<file path="src/rtl/alu_seq_ctrl_if.sv">
// rtl/alu_seq_ctrl_if.sv - command/response handshake bundle for the accumulator sequencer
interface alu_seq_ctrl_if;
    logic       cmd_valid;
    logic       cmd_ready;
    logic [2:0] cmd_op;
    logic [7:0] cmd_data;
    logic       rsp_valid;
    logic       rsp_ready;
    logic [7:0] rsp_data;
    logic       rsp_ovf;

    modport master (
        output cmd_valid, cmd_op, cmd_data, rsp_ready,
        input  cmd_ready, rsp_valid, rsp_data, rsp_ovf
    );

    modport slave (
        input  cmd_valid, cmd_op, cmd_data, rsp_ready,
        output cmd_ready, rsp_valid, rsp_data, rsp_ovf
    );
endinterface

</file>
<file path="src/rtl/alu_seq_ctrl.sv">
// rtl/alu_seq_ctrl.sv - accumulator sequencer driving an external 8-bit ALU, with shift-free repeated-add multiply
module alu_seq_ctrl #(
    parameter bit MUL_EN = 1'b1
) (
    input  logic             clk,
    input  logic             rst_n,
    alu_seq_ctrl_if.slave    bus,
    output logic [7:0]       alu_a,
    output logic [7:0]       alu_b,
    output logic [1:0]       alu_s,
    input  logic [7:0]       alu_f,
    input  logic             alu_ovf,
    output logic [7:0]       acc,
    output logic             sticky_ovf
);

    localparam logic [2:0] OP_LOAD = 3'b000;
    localparam logic [2:0] OP_ADD  = 3'b001;
    localparam logic [2:0] OP_NOTB = 3'b010;
    localparam logic [2:0] OP_AND  = 3'b011;
    localparam logic [2:0] OP_OR   = 3'b100;
    localparam logic [2:0] OP_MUL  = 3'b101;
    localparam logic [2:0] OP_CLRF = 3'b111;

    localparam logic [1:0] SEL_ADD  = 2'b00;
    localparam logic [1:0] SEL_NOTB = 2'b01;
    localparam logic [1:0] SEL_AND  = 2'b10;
    localparam logic [1:0] SEL_OR   = 2'b11;

    typedef enum logic [1:0] {
        IDLE = 2'b00,
        EXEC = 2'b01,
        MUL  = 2'b10,
        RESP = 2'b11
    } state_t;

    state_t     state_q, state_d;
    logic [2:0] op_q;
    logic [7:0] data_q;
    logic [7:0] count;
    logic [7:0] partial;
    logic [7:0] mcand;
    logic       mul_ovf;
    logic [7:0] rsp_data_q;
    logic       rsp_ovf_q;

    logic       cmd_fire;
    logic       mul_sel;
    logic [7:0] exec_acc;
    logic       exec_ovf;

    assign bus.cmd_ready = (state_q == IDLE);
    assign bus.rsp_valid = (state_q == RESP);
    assign bus.rsp_data  = rsp_data_q;
    assign bus.rsp_ovf   = rsp_ovf_q;

    assign cmd_fire = bus.cmd_valid && (state_q == IDLE);
    // With the multiplier disabled, opcode 101 falls through EXEC as a READ.
    assign mul_sel  = MUL_EN && (bus.cmd_op == OP_MUL);

    always_ff @(posedge clk or negedge rst_n) begin
        if (!rst_n) begin
            state_q <= IDLE;
        end else begin
            state_q <= state_d;
        end
    end

    always_comb begin
        state_d  = state_q;
        alu_a    = acc;
        alu_b    = 8'h00;
        alu_s    = SEL_ADD;
        exec_acc = acc;
        exec_ovf = 1'b0;
        case (state_q)
            IDLE: begin
                if (bus.cmd_valid) begin
                    state_d = mul_sel ? MUL : EXEC;
                end
            end
            EXEC: begin
                case (op_q)
                    OP_LOAD: exec_acc = data_q;
                    OP_ADD: begin
                        alu_b    = data_q;
                        alu_s    = SEL_ADD;
                        exec_acc = alu_f;
                        exec_ovf = alu_ovf;
                    end
                    OP_NOTB: begin
                        alu_b    = data_q;
                        alu_s    = SEL_NOTB;
                        exec_acc = alu_f;
                    end
                    OP_AND: begin
                        alu_b    = data_q;
                        alu_s    = SEL_AND;
                        exec_acc = alu_f;
                    end
                    OP_OR: begin
                        alu_b    = data_q;
                        alu_s    = SEL_OR;
                        exec_acc = alu_f;
                    end
                    default: ;
                endcase
                state_d = RESP;
            end
            MUL: begin
                // One add of the multiplicand per remaining count; a zero count finishes.
                if (count != 8'h00) begin
                    alu_a = partial;
                    alu_b = mcand;
                    alu_s = SEL_ADD;
                end else begin
                    state_d = RESP;
                end
            end
            RESP: begin
                if (bus.rsp_ready) begin
                    state_d = IDLE;
                end
            end
            default: state_d = IDLE;
        endcase
    end

    always_ff @(posedge clk or negedge rst_n) begin
        if (!rst_n) begin
            op_q       <= OP_LOAD;
            data_q     <= 8'h00;
            acc        <= 8'h00;
            sticky_ovf <= 1'b0;
            rsp_data_q <= 8'h00;
            rsp_ovf_q  <= 1'b0;
            count      <= 8'h00;
            partial    <= 8'h00;
            mcand      <= 8'h00;
            mul_ovf    <= 1'b0;
        end else begin
            case (state_q)
                IDLE: begin
                    if (cmd_fire) begin
                        op_q   <= bus.cmd_op;
                        data_q <= bus.cmd_data;
                        if (mul_sel) begin
                            mcand   <= acc;
                            count   <= bus.cmd_data;
                            partial <= 8'h00;
                            mul_ovf <= 1'b0;
                        end
                    end
                end
                EXEC: begin
                    acc        <= exec_acc;
                    rsp_data_q <= exec_acc;
                    rsp_ovf_q  <= exec_ovf;
                    if (op_q == OP_CLRF) begin
                        sticky_ovf <= 1'b0;
                    end else if (exec_ovf) begin
                        sticky_ovf <= 1'b1;
                    end
                end
                MUL: begin
                    if (count != 8'h00) begin
                        partial <= alu_f;
                        count   <= count - 8'd1;
                        mul_ovf <= mul_ovf | alu_ovf;
                    end else begin
                        acc        <= partial;
                        rsp_data_q <= partial;
                        rsp_ovf_q  <= mul_ovf;
                        if (mul_ovf) begin
                            sticky_ovf <= 1'b1;
                        end
                    end
                end
                default: ;
            endcase
        end
    end

endmodule

</file>
<file path="src/flat_wrapper.sv">
// flat-port wrapper written by rule: the top's interface ports become plain ports
module alu_seq_ctrl_flat 
#(
    parameter bit MUL_EN = 1'b1
)
  (clk, rst_n, alu_a, alu_b, alu_s, alu_f, alu_ovf, acc, sticky_ovf, bus_cmd_valid, bus_cmd_op, bus_cmd_data, bus_rsp_ready, bus_cmd_ready, bus_rsp_valid, bus_rsp_data, bus_rsp_ovf);
  alu_seq_ctrl_if bus_i ();
  input  logic clk;
  input  logic rst_n;
  output logic [7:0] alu_a;
  output logic [7:0] alu_b;
  output logic [1:0] alu_s;
  input  logic [7:0] alu_f;
  input  logic alu_ovf;
  output logic [7:0] acc;
  output logic sticky_ovf;
  input wire logic [$bits(bus_i.cmd_valid)-1:0] bus_cmd_valid;
  input wire logic [$bits(bus_i.cmd_op)-1:0] bus_cmd_op;
  input wire logic [$bits(bus_i.cmd_data)-1:0] bus_cmd_data;
  input wire logic [$bits(bus_i.rsp_ready)-1:0] bus_rsp_ready;
  output wire logic [$bits(bus_i.cmd_ready)-1:0] bus_cmd_ready;
  output wire logic [$bits(bus_i.rsp_valid)-1:0] bus_rsp_valid;
  output wire logic [$bits(bus_i.rsp_data)-1:0] bus_rsp_data;
  output wire logic [$bits(bus_i.rsp_ovf)-1:0] bus_rsp_ovf;
  assign bus_i.cmd_valid = bus_cmd_valid;
  assign bus_i.cmd_op = bus_cmd_op;
  assign bus_i.cmd_data = bus_cmd_data;
  assign bus_i.rsp_ready = bus_rsp_ready;
  assign bus_cmd_ready = bus_i.cmd_ready;
  assign bus_rsp_valid = bus_i.rsp_valid;
  assign bus_rsp_data = bus_i.rsp_data;
  assign bus_rsp_ovf = bus_i.rsp_ovf;
  alu_seq_ctrl #(.MUL_EN(MUL_EN)) u_core (.clk(clk), .rst_n(rst_n), .bus(bus_i), .alu_a(alu_a), .alu_b(alu_b), .alu_s(alu_s), .alu_f(alu_f), .alu_ovf(alu_ovf), .acc(acc), .sticky_ovf(sticky_ovf));
endmodule
</file>
<file path="config.mk">
export PLATFORM = asap7
export DESIGN_NAME = alu_seq_ctrl_flat
export DESIGN_NICKNAME = d
export VERILOG_FILES = /design/src/rtl/alu_seq_ctrl_if.sv /design/src/rtl/alu_seq_ctrl.sv /design/src/flat_wrapper.sv
export SDC_FILE = /design/constraint.sdc
export NUM_CORES = 1
export LEC_CHECK = 0
export BUFFER_PORTS_ARGS = -buffer_cell BUFx2_ASAP7_75t_R
export CORE_UTILIZATION = 39
export CORNER = BC
export CTS_CLUSTER_SIZE = 20
export DETAILED_ROUTE_END_ITERATION = 12
export GPL_TIMING_DRIVEN = 0
export PLACE_DENSITY = 0.72
export REMOVE_ABC_BUFFERS = 1
export SLEW_MARGIN = 20
export SYNTH_ARGS = -nofsm -noshare
export SYNTH_HDL_FRONTEND = slang
export SYNTH_SLANG_ARGS = --single-unit
</file>
<file path="constraint.sdc">
# times in ps, capacitances in fF
create_clock -name clk -period 340 [get_ports clk]
set_input_delay 68 -clock clk [delete_from_list [all_inputs] [get_ports clk]]
set_output_delay 68 -clock clk [all_outputs]
set_load 10 [all_outputs]
</file>
# Yosys cells after proc, flatten, opt, wreduce, memory -nomap -nowiden
# Index checks and enable logic that the tools add are counted.
totals:
  wordCells: 80
  out_inout_bits: 38
  ff_bits: 48
classes:
  n_mux: 36
  reduce_logical: 14
  n_eq_ne: 18
  bitwise: 1
  n_addsub: 1
ops:
  columns: ["cell", "n"]
  rows:
  - ["8-bit 2-to-1 mux", 11]
  - ["8-bit case mux with 2 select lines", 5]
  - ["1-bit 2-to-1 mux", 10]
  - ["2-bit 2-to-1 mux", 5]
  - ["3-bit == test, second input constant", 3]
  - ["3-bit AND reduction", 3]
  - ["2-bit by 1-bit != test with 1-bit output, second input constant", 4]
  - ["2-bit case mux with 4 select lines", 1]
  - ["4-bit AND reduction", 2]
  - ["8-bit nonzero test", 1]
  - ["8-bit by 1-bit subtractor with 8-bit output, second input constant", 1]
  - ["3-bit by 2-bit == test with 1-bit output, second input constant", 2]
  - ["2-bit != test, second input constant", 3]
  - ["1-bit case mux with 2 select lines", 3]
  - ["2-bit case mux with 3 select lines", 1]
  - ["2-bit == test, second input constant", 2]
  - ["2-bit AND reduction", 2]
  - ["2-bit nonzero test", 2]
  - ["4-bit OR reduction", 1]
  - ["3-bit by 1-bit == test with 1-bit output, second input constant", 1]
  - ["3-bit logical NOT", 1]
  - ["3-bit by 1-bit != test with 1-bit output, second input constant", 1]
  - ["3-bit != test, second input constant", 1]
  - ["2-bit by 1-bit == test with 1-bit output, second input constant", 1]
  - ["3 further kinds", 3]

# Logic depth before layout (Yosys ltp)
# Gate-level depths: netlist of the first run.
depth:
  word_depth: 6
  ltp_mapped: 7
  ltp_nobuf: 4

# Worst setup path before layout of the first run
# Ideal clock, no wire load.
synth_timing:
  path_type: "register to output"
  from: "reg u_core.count[0]"
  to: "out alu_a[5]"
  stages_incl_launch_ff: 8
  path_buffers: 3
  required_time_ps: 272.0
  setup_slack_ps: 69.0
  arrival_time_ps: 203.0
  cell_sequence: "DFFASRHQNx1 -> BUFx6f -> AND4x1 -> BUFx6f -> AOI211x1 -> BUFx6f -> NAND2x1 -> OA21x2"
synth_between:
  elab_chain_cells: 3
synth_lines:
  columns: ["item", "line", "text"]
  rows:
  - ["from (decl)", "alu_seq_ctrl.sv:40", "logic [7:0] count;"]
  - ["from (signal assigned)", "alu_seq_ctrl.sv:149", "count <= bus.cmd_data;"]
  - ["from (signal assigned)", "alu_seq_ctrl.sv:168", "count <= count - 8'd1;"]
  - ["8-bit nonzero test", "alu_seq_ctrl.sv:112", "if (count != 8'h00) begin"]
  - ["8-bit 2-to-1 mux", "alu_seq_ctrl.sv:112", null]
  - ["8-bit 2-to-1 mux", "alu_seq_ctrl.sv:76", "case (state_q)"]
  - ["to (decl)", "flat_wrapper.sv:10", "output logic [7:0] alu_a;"]
# Every way passes these cells.

# Worst setup path after layout of the first run
layout_timing:
  from: "reg u_core.count[1]"
  to: "out alu_b[7]"
layout_between:
  elab_chain_cells: 3
layout_lines:
  columns: ["item", "line", "text"]
  rows:
  - ["8-bit nonzero test", "alu_seq_ctrl.sv:112", null]
  - ["8-bit 2-to-1 mux", "alu_seq_ctrl.sv:112", null]
  - ["8-bit case mux with 2 select lines", "alu_seq_ctrl.sv:76", null]
  - ["to (decl)", "flat_wrapper.sv:11", "output logic [7:0] alu_b;"]
# Every way passes these cells.

==> impl_metrics.ini, run 1 <==
[outcome]
status = finished clean

[floorplan]
die_h_um = 12.6
ios = 62
dieArea_um2 = 158
rows = 38
core_area_um2 = 107
start_util_pct = 40.4
die_x_um = 12.6

[timing]
fmax_mhz = 3080
maxSlewViolCount = 0
finClkSkew_ps = 4.19
finalCritPeriodShare_pct = 95.6
relSlewSlack_pct = 49.3
setup_viol = 0
timing.setup.tns_ps = 0
final-hold-violation-count = 0
worst_slew_pin_slew_ps = 162
fin_crit_ps = 325
whs_ps = 35.9
rsz0062_at_grt = false

[global_route]
track_usage_pct = 7.67
grt_max_degree = 49
m3_usage_pct = 15.7
grt_pass1_vias = 3093
grt_busiest_layer = M2
overflow = 0
m2_usage_pct = 17.1
grt_pass1_wl_um = 1570
grt_use_m4_pct = 2.24

[placement]
dp_cells = 460
port_buffers = 61
place_hpwl_um = 691
place_congestion = 0.549

[worst_setup_path]
critPathArrivalTime_ps = 257
cp_top_family = simple AND/OR/NAND/NOR gates
startpoint_type = flop
crit_buf_inv = 2
worst_path_largest_cell_delay_ps = 57
crit_required_ps = 272
path_class = reg -> out
critPathMaxFanout = 12
slowest_stage = DFFASRHQNx1
cp-end-kind = primary output
cp_cell_sequence = AND4x2 > NAND2x1 > NAND2x2 > BUFx6f > OAI22x1 > BUFx2

[synthesis]
synth_seq_cells = 48
syn_inst = 307
synth_seq_area_share_pct = 41.9
synth_area_leader_cell = DFFASRHQNx1
ys_types = 37
synth_top_cell_area_share_pct = 41.9
yosys_warnings = 1
yosys-top-cells-area = DFFASRHQNx1, NAND2x1, AO32x1, OA21x2, BUFx2
syn_avg_cell_area_um2 = 0.141
synth_area_um2 = 43.4

[final_layout]
antenna_cells = 0
layout.nets = 425
final_common_cell = BUFx2
area_delta_synth_final_pct = 18.4
drive_gt1_share_pct = 32.8
final_cell_mix = BUFx2, DFFASRHQNx1, TIEHIx1
final_cells = 478

[cts]
clkTransAtPathRegs_ps = 33
cts.root.buffer_cell = BUFx2
cts_buffers = 5
clkLatencyLatePin_ps = 42
htree_levels = 2
cts_tree = done
clockBufferDepth = 2
cts.sinks = 48
cts_hold_buf = 0

[power_and_ir_drop]
power.leakage_nw = 24.0
vdd_drop_max_uv = 12300
p_total_mw = 1.78
p_per_area_nw_per_um2 = 34700

[hold_path]
min_path_type = in -> reg

[detailed_routing]
vias_per_cell = 6.87
firstDrtPassIters = 3
wl_um = 1010
wl_per_cell_um = 2.11
drc = 0
postRouteAntennaNets = 0
vias = 3283
first_iter_violations = 74

[run]
cap_violations = 0
## cell usage after synthesis
master and count:
AO21x1 15, AND4x1 3, OR3x1 14, NAND3x1 3, NOR2x2 1, AND3x1 7, OA31x2 1, NAND2x2 1
AO32x1 18, AO31x2 1, AND4x2 4, OA211x2 1, DFFASRHQNx1 48, TIEHIx1 1, AO33x2 2, OA222x2 1
BUFx3 1, NOR3x1 1, OA21x2 20, AND5x1 1, AO22x1 2, XOR2x2 1, BUFx6f 4, OAI22x1 10
XNOR2x2 1, AOI211x1 2, OAI21x1 10, INVx1 31, NOR2x1 13, NAND2x1 35, AOI22x1 1, OA22x2 9
OR4x1 3, AND2x2 7, AO221x1 2, BUFx2 26, AOI21x1 6
## power by group
group	internal, mW	switching [mW]	total [mW]	leakage [nW]
registers	0.368	0.111	0.479	5.70
clock network	0.0303	0.0707	0.101	0.386
logic	0.436	0.767	1.20	17.9
total	0.834	0.948	1.78	24.0
## cell type report
class	instances	area (µm²)
timing repair buffer	71	5.61
clock buffer	7	0.510
fill	583	56.1
tap	76	2.22
inverter	31	1.39
multi-input combinational	196	21.3
tie	48	2.10
clock inverter	1	0.102
sequential	48	18.2
## logic make-up after synthesis
group | count (synthesis) | synth area share (%)
AOI/OAI and AO/OA | 101 | 28.0
and+or+nand+nor | 93 | 20.2
buffers and inverters | 62 | 9.03
DFF | 48 | 41.9
xor gates and xnor gates | 2 | 0.739
other | 1 | 0.101
## state kept, by name, summed over array words and instances, names as in the netlist
| name | count |
|---|---|
| u_core.op_q | 3 |
| u_core.mul_ovf | 1 |
| u_core.sticky_ovf | 1 |
| u_core.mcand | 8 |
| u_core.acc | 8 |
| u_core.partial | 8 |
| u_core.bus.rsp_ovf | 1 |
| u_core.count | 8 |
| u_core.data_q | 8 |
| u_core.state_q | 2 |
## layer usage
layer | share of wire [%] | wire, µm
M6 | 0 | 0
M3 | 49 | 496
M4 | 10 | 101
M5 | 4.0 | 40
M2 | 37 | 372
M7 | 0 | 0
## metrics by stage
| stage | utilization [%] | setup slack, ps | instance area [µm²] |
|---|---|---|---|
| 5_1_grt | 47.8 | 5.83 | 51.4 |
| 4_1_cts | 47.7 | 3.89 | 51.3 |
| 3_3_place_gp | 46.1 | -85.2 | 49.6 |
| 3_5_place_dp | 46.1 | -87.0 | 49.6 |
| 2_1_floorplan | - | -11.3 | 42.9 |
| 6_report | 47.8 | 15.1 | 51.4 |
## timing repair
action,4_1_cts,5_1_grt
gates resized for setup,3,0
setup buffers,9,1
pin swaps,2,0
endpoints found under the setup margin,34,8
## final timing paths
path                                    start            endpoint  slack, ps  depth (start not counted)
max reg2reg                   u_core.count[1]   u_core.partial[3]         96                          4
min in group asynchronous               rst_n     u_core.mcand[5]         49                          1
min reg2reg                u_core.bus.rsp_ovf  u_core.bus.rsp_ovf         40                          1
min                           bus_cmd_data[7]    u_core.data_q[7]         36                          2
max in group asynchronous               rst_n      u_core.op_q[1]        253                          1
max                           u_core.count[1]            alu_b[7]         15                          6
Note: power is estimated with default switching activity, not from simulation.
==> run 2, diff against run 1 <==
--- a/config.mk
+++ b/config.mk
@@ -6,6 +6,7 @@
 export NUM_CORES = 1
 export LEC_CHECK = 0
 export BUFFER_PORTS_ARGS = -buffer_cell BUFx2_ASAP7_75t_R
+export CORE_ASPECT_RATIO = 1.1
 export CORE_UTILIZATION = 39
 export CORNER = BC
 export CTS_CLUSTER_SIZE = 20
==> run 2 against run 1 <==
Cell count increased by 0.84%; largest cell class unchanged; via count increased by 3.9%; largest power group unchanged; sequential power about the same; register-to-register slack got worse by 9 ps; maximum frequency decreased by 1.7%.
==> impl_metrics.ini, run 2 (same netlist as run 1, synthesis figures left out) <==
[timing]
setup_viol = 0
whs_ps = 35.9
worst_slew_pin_slew_ps = 175
setup_slack_ps = 9.45
fmax_mhz = 3030
fin_crit_ps = 331
maxSlewViolCount = 0
relSlewSlack_pct = 45.2
finClkSkew_ps = 3.06
timing.setup.tns_ps = 0
rsz0062_at_grt = false
finalCritPeriodShare_pct = 97.2
final-hold-violation-count = 0

[floorplan]
start_util_pct = 40.3
dieArea_um2 = 158
ios = 62
die_x_um = 12.1
die_h_um = 13.1
core_area_um2 = 108
rows = 40

[detailed_routing]
wl_m2_um = 366
vias = 3411
vias_per_cell = 7.08
wl_per_cell_um = 2.13
wl_m4_um = 123
top_layer = M5
firstDrtPassIters = 4
drc = 0
route.m3.wl_um = 506
postRouteAntennaNets = 0
first_iter_violations = 83
wl_um = 1030

[cts]
cts.sinks = 48
clkTransAtPathRegs_ps = 21
cts.root.buffer_cell = BUFx4
htree_levels = 2
cts_hold_buf = 0
clockBufferDepth = 2
cts_buffers = 5
clkLatencyLatePin_ps = 44
cts_tree = done

[final_layout]
layout.nets = 425
antenna_cells = 0
fillers = 554
final_common_cell = BUFx2
area_delta_synth_final_pct = 19.1
seqCellArea_um2 = 18.2
final_cell_mix = BUFx2, DFFASRHQNx1, TIEHIx1
drive_gt1_share_pct = 32.8
fin_util_pct = 48.0
design_area_um2 = 51.7
final_cells = 482
multiInputGateArea_um2 = 21.3

[worst_setup_path]
crit_path_start = u_core.count[1]
critPathArrivalTime_ps = 263
crit_required_ps = 272
r2r_start = u_core.count[1]
cp-end-kind = primary output
path_class = reg -> out
critPathMaxFanout = 12
startpoint_type = flop

[outcome]
status = finished clean

[run]
cap_violations = 0

[power_and_ir_drop]
power.leakage_nw = 24.2
vdd_drop_max_uv = 12600
sw_frac_of_total_pct = 52.4
p_per_area_nw_per_um2 = 35000
p_int_mw = 0.862
seq_power_share_pct = 26.5
switching_power_mw = 0.948
pwr-share-comb_pct = 66.3
p_total_mw = 1.81
clkPwrFrac_pct = 7.2

[placement]
place_worst_setup_slack_ps = -87.4
place_area_um2 = 49.7
port_buffers = 61
place_hpwl_um = 675
place_congestion = 0.528
dp_cells = 464

[hold_path]
worstHoldStart = bus_cmd_data[7]
min_path_type = in -> reg

[global_route]
grt_pass1_wl_um = 1600
track_usage_pct = 8.01
grt_max_degree = 49
overflow = 0
grt_pass1_vias = 3118
run 2: worst max-delay path: stages, from the launching register on:
cell	delay, ps
DFFASRHQNx1	56
AND4x2	43
NAND2x1	34
NAND2x2	21
BUFx6f	18
OAI22x1	10
BUFx2	29
run 2: power groups by stage:
stage	logic, mW	clock network, mW	registers [mW]
2_1_floorplan	0.936	0	0.501
3_3_place_gp	1.12	0	0.521
3_5_place_dp	1.13	0	0.523
4_1_cts	1.19	0.132	0.482
5_1_grt	1.24	0.137	0.487
6_report	1.20	0.131	0.479
run 2: final cells by class:
cell class                 instances  share of cell area (%)
tap                               80                    4.51
tie                               48                    4.06
sequential                        48                    35.2
inverter                          31                    2.68
multi-input combinational        196                    41.1
clock inverter                     1                   0.141
clock buffer                       7                    1.58
timing repair buffer              71                    10.7
run 2: path summary, 6_finish.rpt:
path | end | slack, ps | cells past startpoint
worst max-delay path | alu_b[1] | 9 | 6
max in group asynchronous | u_core.state_q[1] | 253 | 1
worst min register to register | u_core.bus.rsp_ovf | 40 | 1
worst max register to register | u_core.partial[6] | 88 | 4
worst min-delay path | u_core.data_q[7] | 36 | 2
min in group asynchronous | u_core.acc[0] | 47 | 1
run 2: routing by layer:
metal	global-route usage, %	vias to the layer above
M7	0	-
M3	16.4	288
M2	18.5	1865
M1	-	1222
M4	2.13	36
M6	0	0
M5	1.93	0
run 2: repair_timing:
action                                  CTS  global route
endpoints found under the setup margin   34             8
resized for setup                         3             0
endpoints found under the hold margin     0             0
pin swaps                                 2             0
setup buffers                             8             2
==> run 3, diff against run 2 <==
==> constraint.sdc (replaced) <==
# times in ps, capacitances in fF
create_clock -name clk -period 390 [get_ports clk]
set_input_delay 78 -clock clk [delete_from_list [all_inputs] [get_ports clk]]
set_output_delay 78 -clock clk [all_outputs]
set_load 10 [all_outputs]
==> run 3 against run 2 <==
Routed wire length about the same; sequential share of layout area about the same; register-to-register slack improved by 30 ps; via count decreased by 1.6%; largest power group unchanged; design area increased by 0.14%; combinational power decreased by 13%; non-clock buffer count increased by 1; utilization increased by 0.067 points; cell count increased by 0.21%; sequential power decreased by 12%; flip-flop and latch count unchanged.
==> impl_metrics.ini, run 3 (same netlist as run 1, synthesis figures left out) <==
[detailed_routing]
wl_um = 1030
vias = 3358
first_iter_violations = 84
postRouteAntennaNets = 0
vias_per_cell = 6.95
drc = 0
firstDrtPassIters = 2
wl_per_cell_um = 2.12

[worst_setup_path]
slowest_stage = DFFASRHQNx1
cp-end-kind = primary output
r2r_start = u_core.state_q[1]
startpoint_type = flop
path_class = reg -> out
crit_path_start = u_core.count[0]
worst_path_largest_cell_delay_ps = 66
crit_buf_inv = 1
critPathMaxFanout = 12
cp_top_family = simple AND/OR/NAND/NOR gates
cp_cell_sequence = AND4x1 > NAND2x1 > NAND2x2 > OAI22x1 > BUFx2
critPathArrivalTime_ps = 291
crit_required_ps = 312

[placement]
place_hpwl_um = 675
port_buffers = 61
place_congestion = 0.528
place_area_um2 = 49.7
place_worst_setup_slack_ps = -47.4

[power_and_ir_drop]
seq_power_share_pct = 26.7
power.leakage_nw = 24.2
switching_power_mw = 0.828
sw_frac_of_total_pct = 52.3
vdd_drop_max_uv = 11300
p_total_mw = 1.58
clkPwrFrac_pct = 7.2
pwr-share-comb_pct = 66.0
p_int_mw = 0.754
p_per_area_nw_per_um2 = 30500

[run]
cap_violations = 0

[global_route]
overflow = 0
track_usage_pct = 7.95
grt_pass1_vias = 3091
grt_max_degree = 49
grt_pass1_wl_um = 1590

[cts]
clockBufferDepth = 2
cts_buffers = 5
cts.sinks = 48
cts_hold_buf = 0
clkLatencyLatePin_ps = 44
htree_levels = 2
cts_tree = done
clkTransAtPathRegs_ps = 20
cts.root.buffer_cell = BUFx4

[timing]
rsz0062_at_grt = false
finalCritPeriodShare_pct = 94.6
final-hold-violation-count = 0
whs_ps = 40.1
relSlewSlack_pct = 40.4
maxSlewViolCount = 0
fin_crit_ps = 369
fmax_mhz = 2710
setup_slack_ps = 21.1
finClkSkew_ps = 3.14
setup_viol = 0
worst_slew_pin_slew_ps = 191

[floorplan]
rows = 40
core_area_um2 = 108
start_util_pct = 40.3
die_h_um = 13.1
dieArea_um2 = 158
die_x_um = 12.1
ios = 62

[final_layout]
design_area_um2 = 51.8
fin_util_pct = 48.0
final_common_cell = BUFx2
layout.nets = 426
drive_gt1_share_pct = 32.8
final_cell_mix = BUFx2, DFFASRHQNx1, TIEHIx1
antenna_cells = 0
area_delta_synth_final_pct = 19.3

[hold_path]
min_path_type = reg -> reg
worstHoldStart = u_core.bus.rsp_ovf

[outcome]
status = finished clean
[run 3: timing repair]
action	CTS	global route
pin swaps	1	0
setup buffers	4	7
setup endpoints to repair	18	8
resized for setup	2	0
[run 3: worst paths after layout]
path / to / slack (ps) / cells after the start
min in group asynchronous: u_core.acc[0] / 52 / 1
setup / recovery: alu_b[1] / 21 / 5
max in group asynchronous: u_core.count[3] / 289 / 1
setup reg to reg: u_core.partial[6] / 118 / 4
hold / removal: u_core.bus.rsp_ovf / 40 / 1
hold reg to reg: u_core.bus.rsp_ovf / 40 / 1
[run 3: power groups by stage]
stage	Sequential [mW]	Combinational, mW	Clock [mW]
finish	0.423	1.04	0.115
global route	0.430	1.08	0.120
CTS	0.438	1.01	0.115
detailed placement	0.456	0.982	0
global placement	0.454	0.973	0
floorplan	0.437	0.816	0
[run 3: routing by layer]
metal	track usage, %	share of wire [%]	up-vias	wire, µm
M1	-	-	1224	-
M2	18.3	37	1847	375
M3	16.3	49	255	505
M4	2.13	11	32	113
M5	1.98	2.9	0	30
M6	0	0	0	0
M7	0	0	-	0
[run 3: area by class of cell]
| class | instances | area (µm²) |
|---|---|---|
| Fill cell | 552 | 56.1 |
| Multi-Input combinational cell | 196 | 21.3 |
| Sequential cell | 48 | 18.2 |
| Timing Repair Buffer | 72 | 5.64 |
| Tap cell | 80 | 2.33 |
| Tie cell | 48 | 2.10 |
| Inverter | 31 | 1.39 |
| Clock buffer | 7 | 0.816 |
| Clock inverter | 1 | 0.0729 |
[run 3: through the flow]
step	instances	setup TNS, ps
after global routing	483	0
after CTS	476	0
after floorplan	323	0
final	483	0
after global placement	464	-413
after detailed placement	464	-460
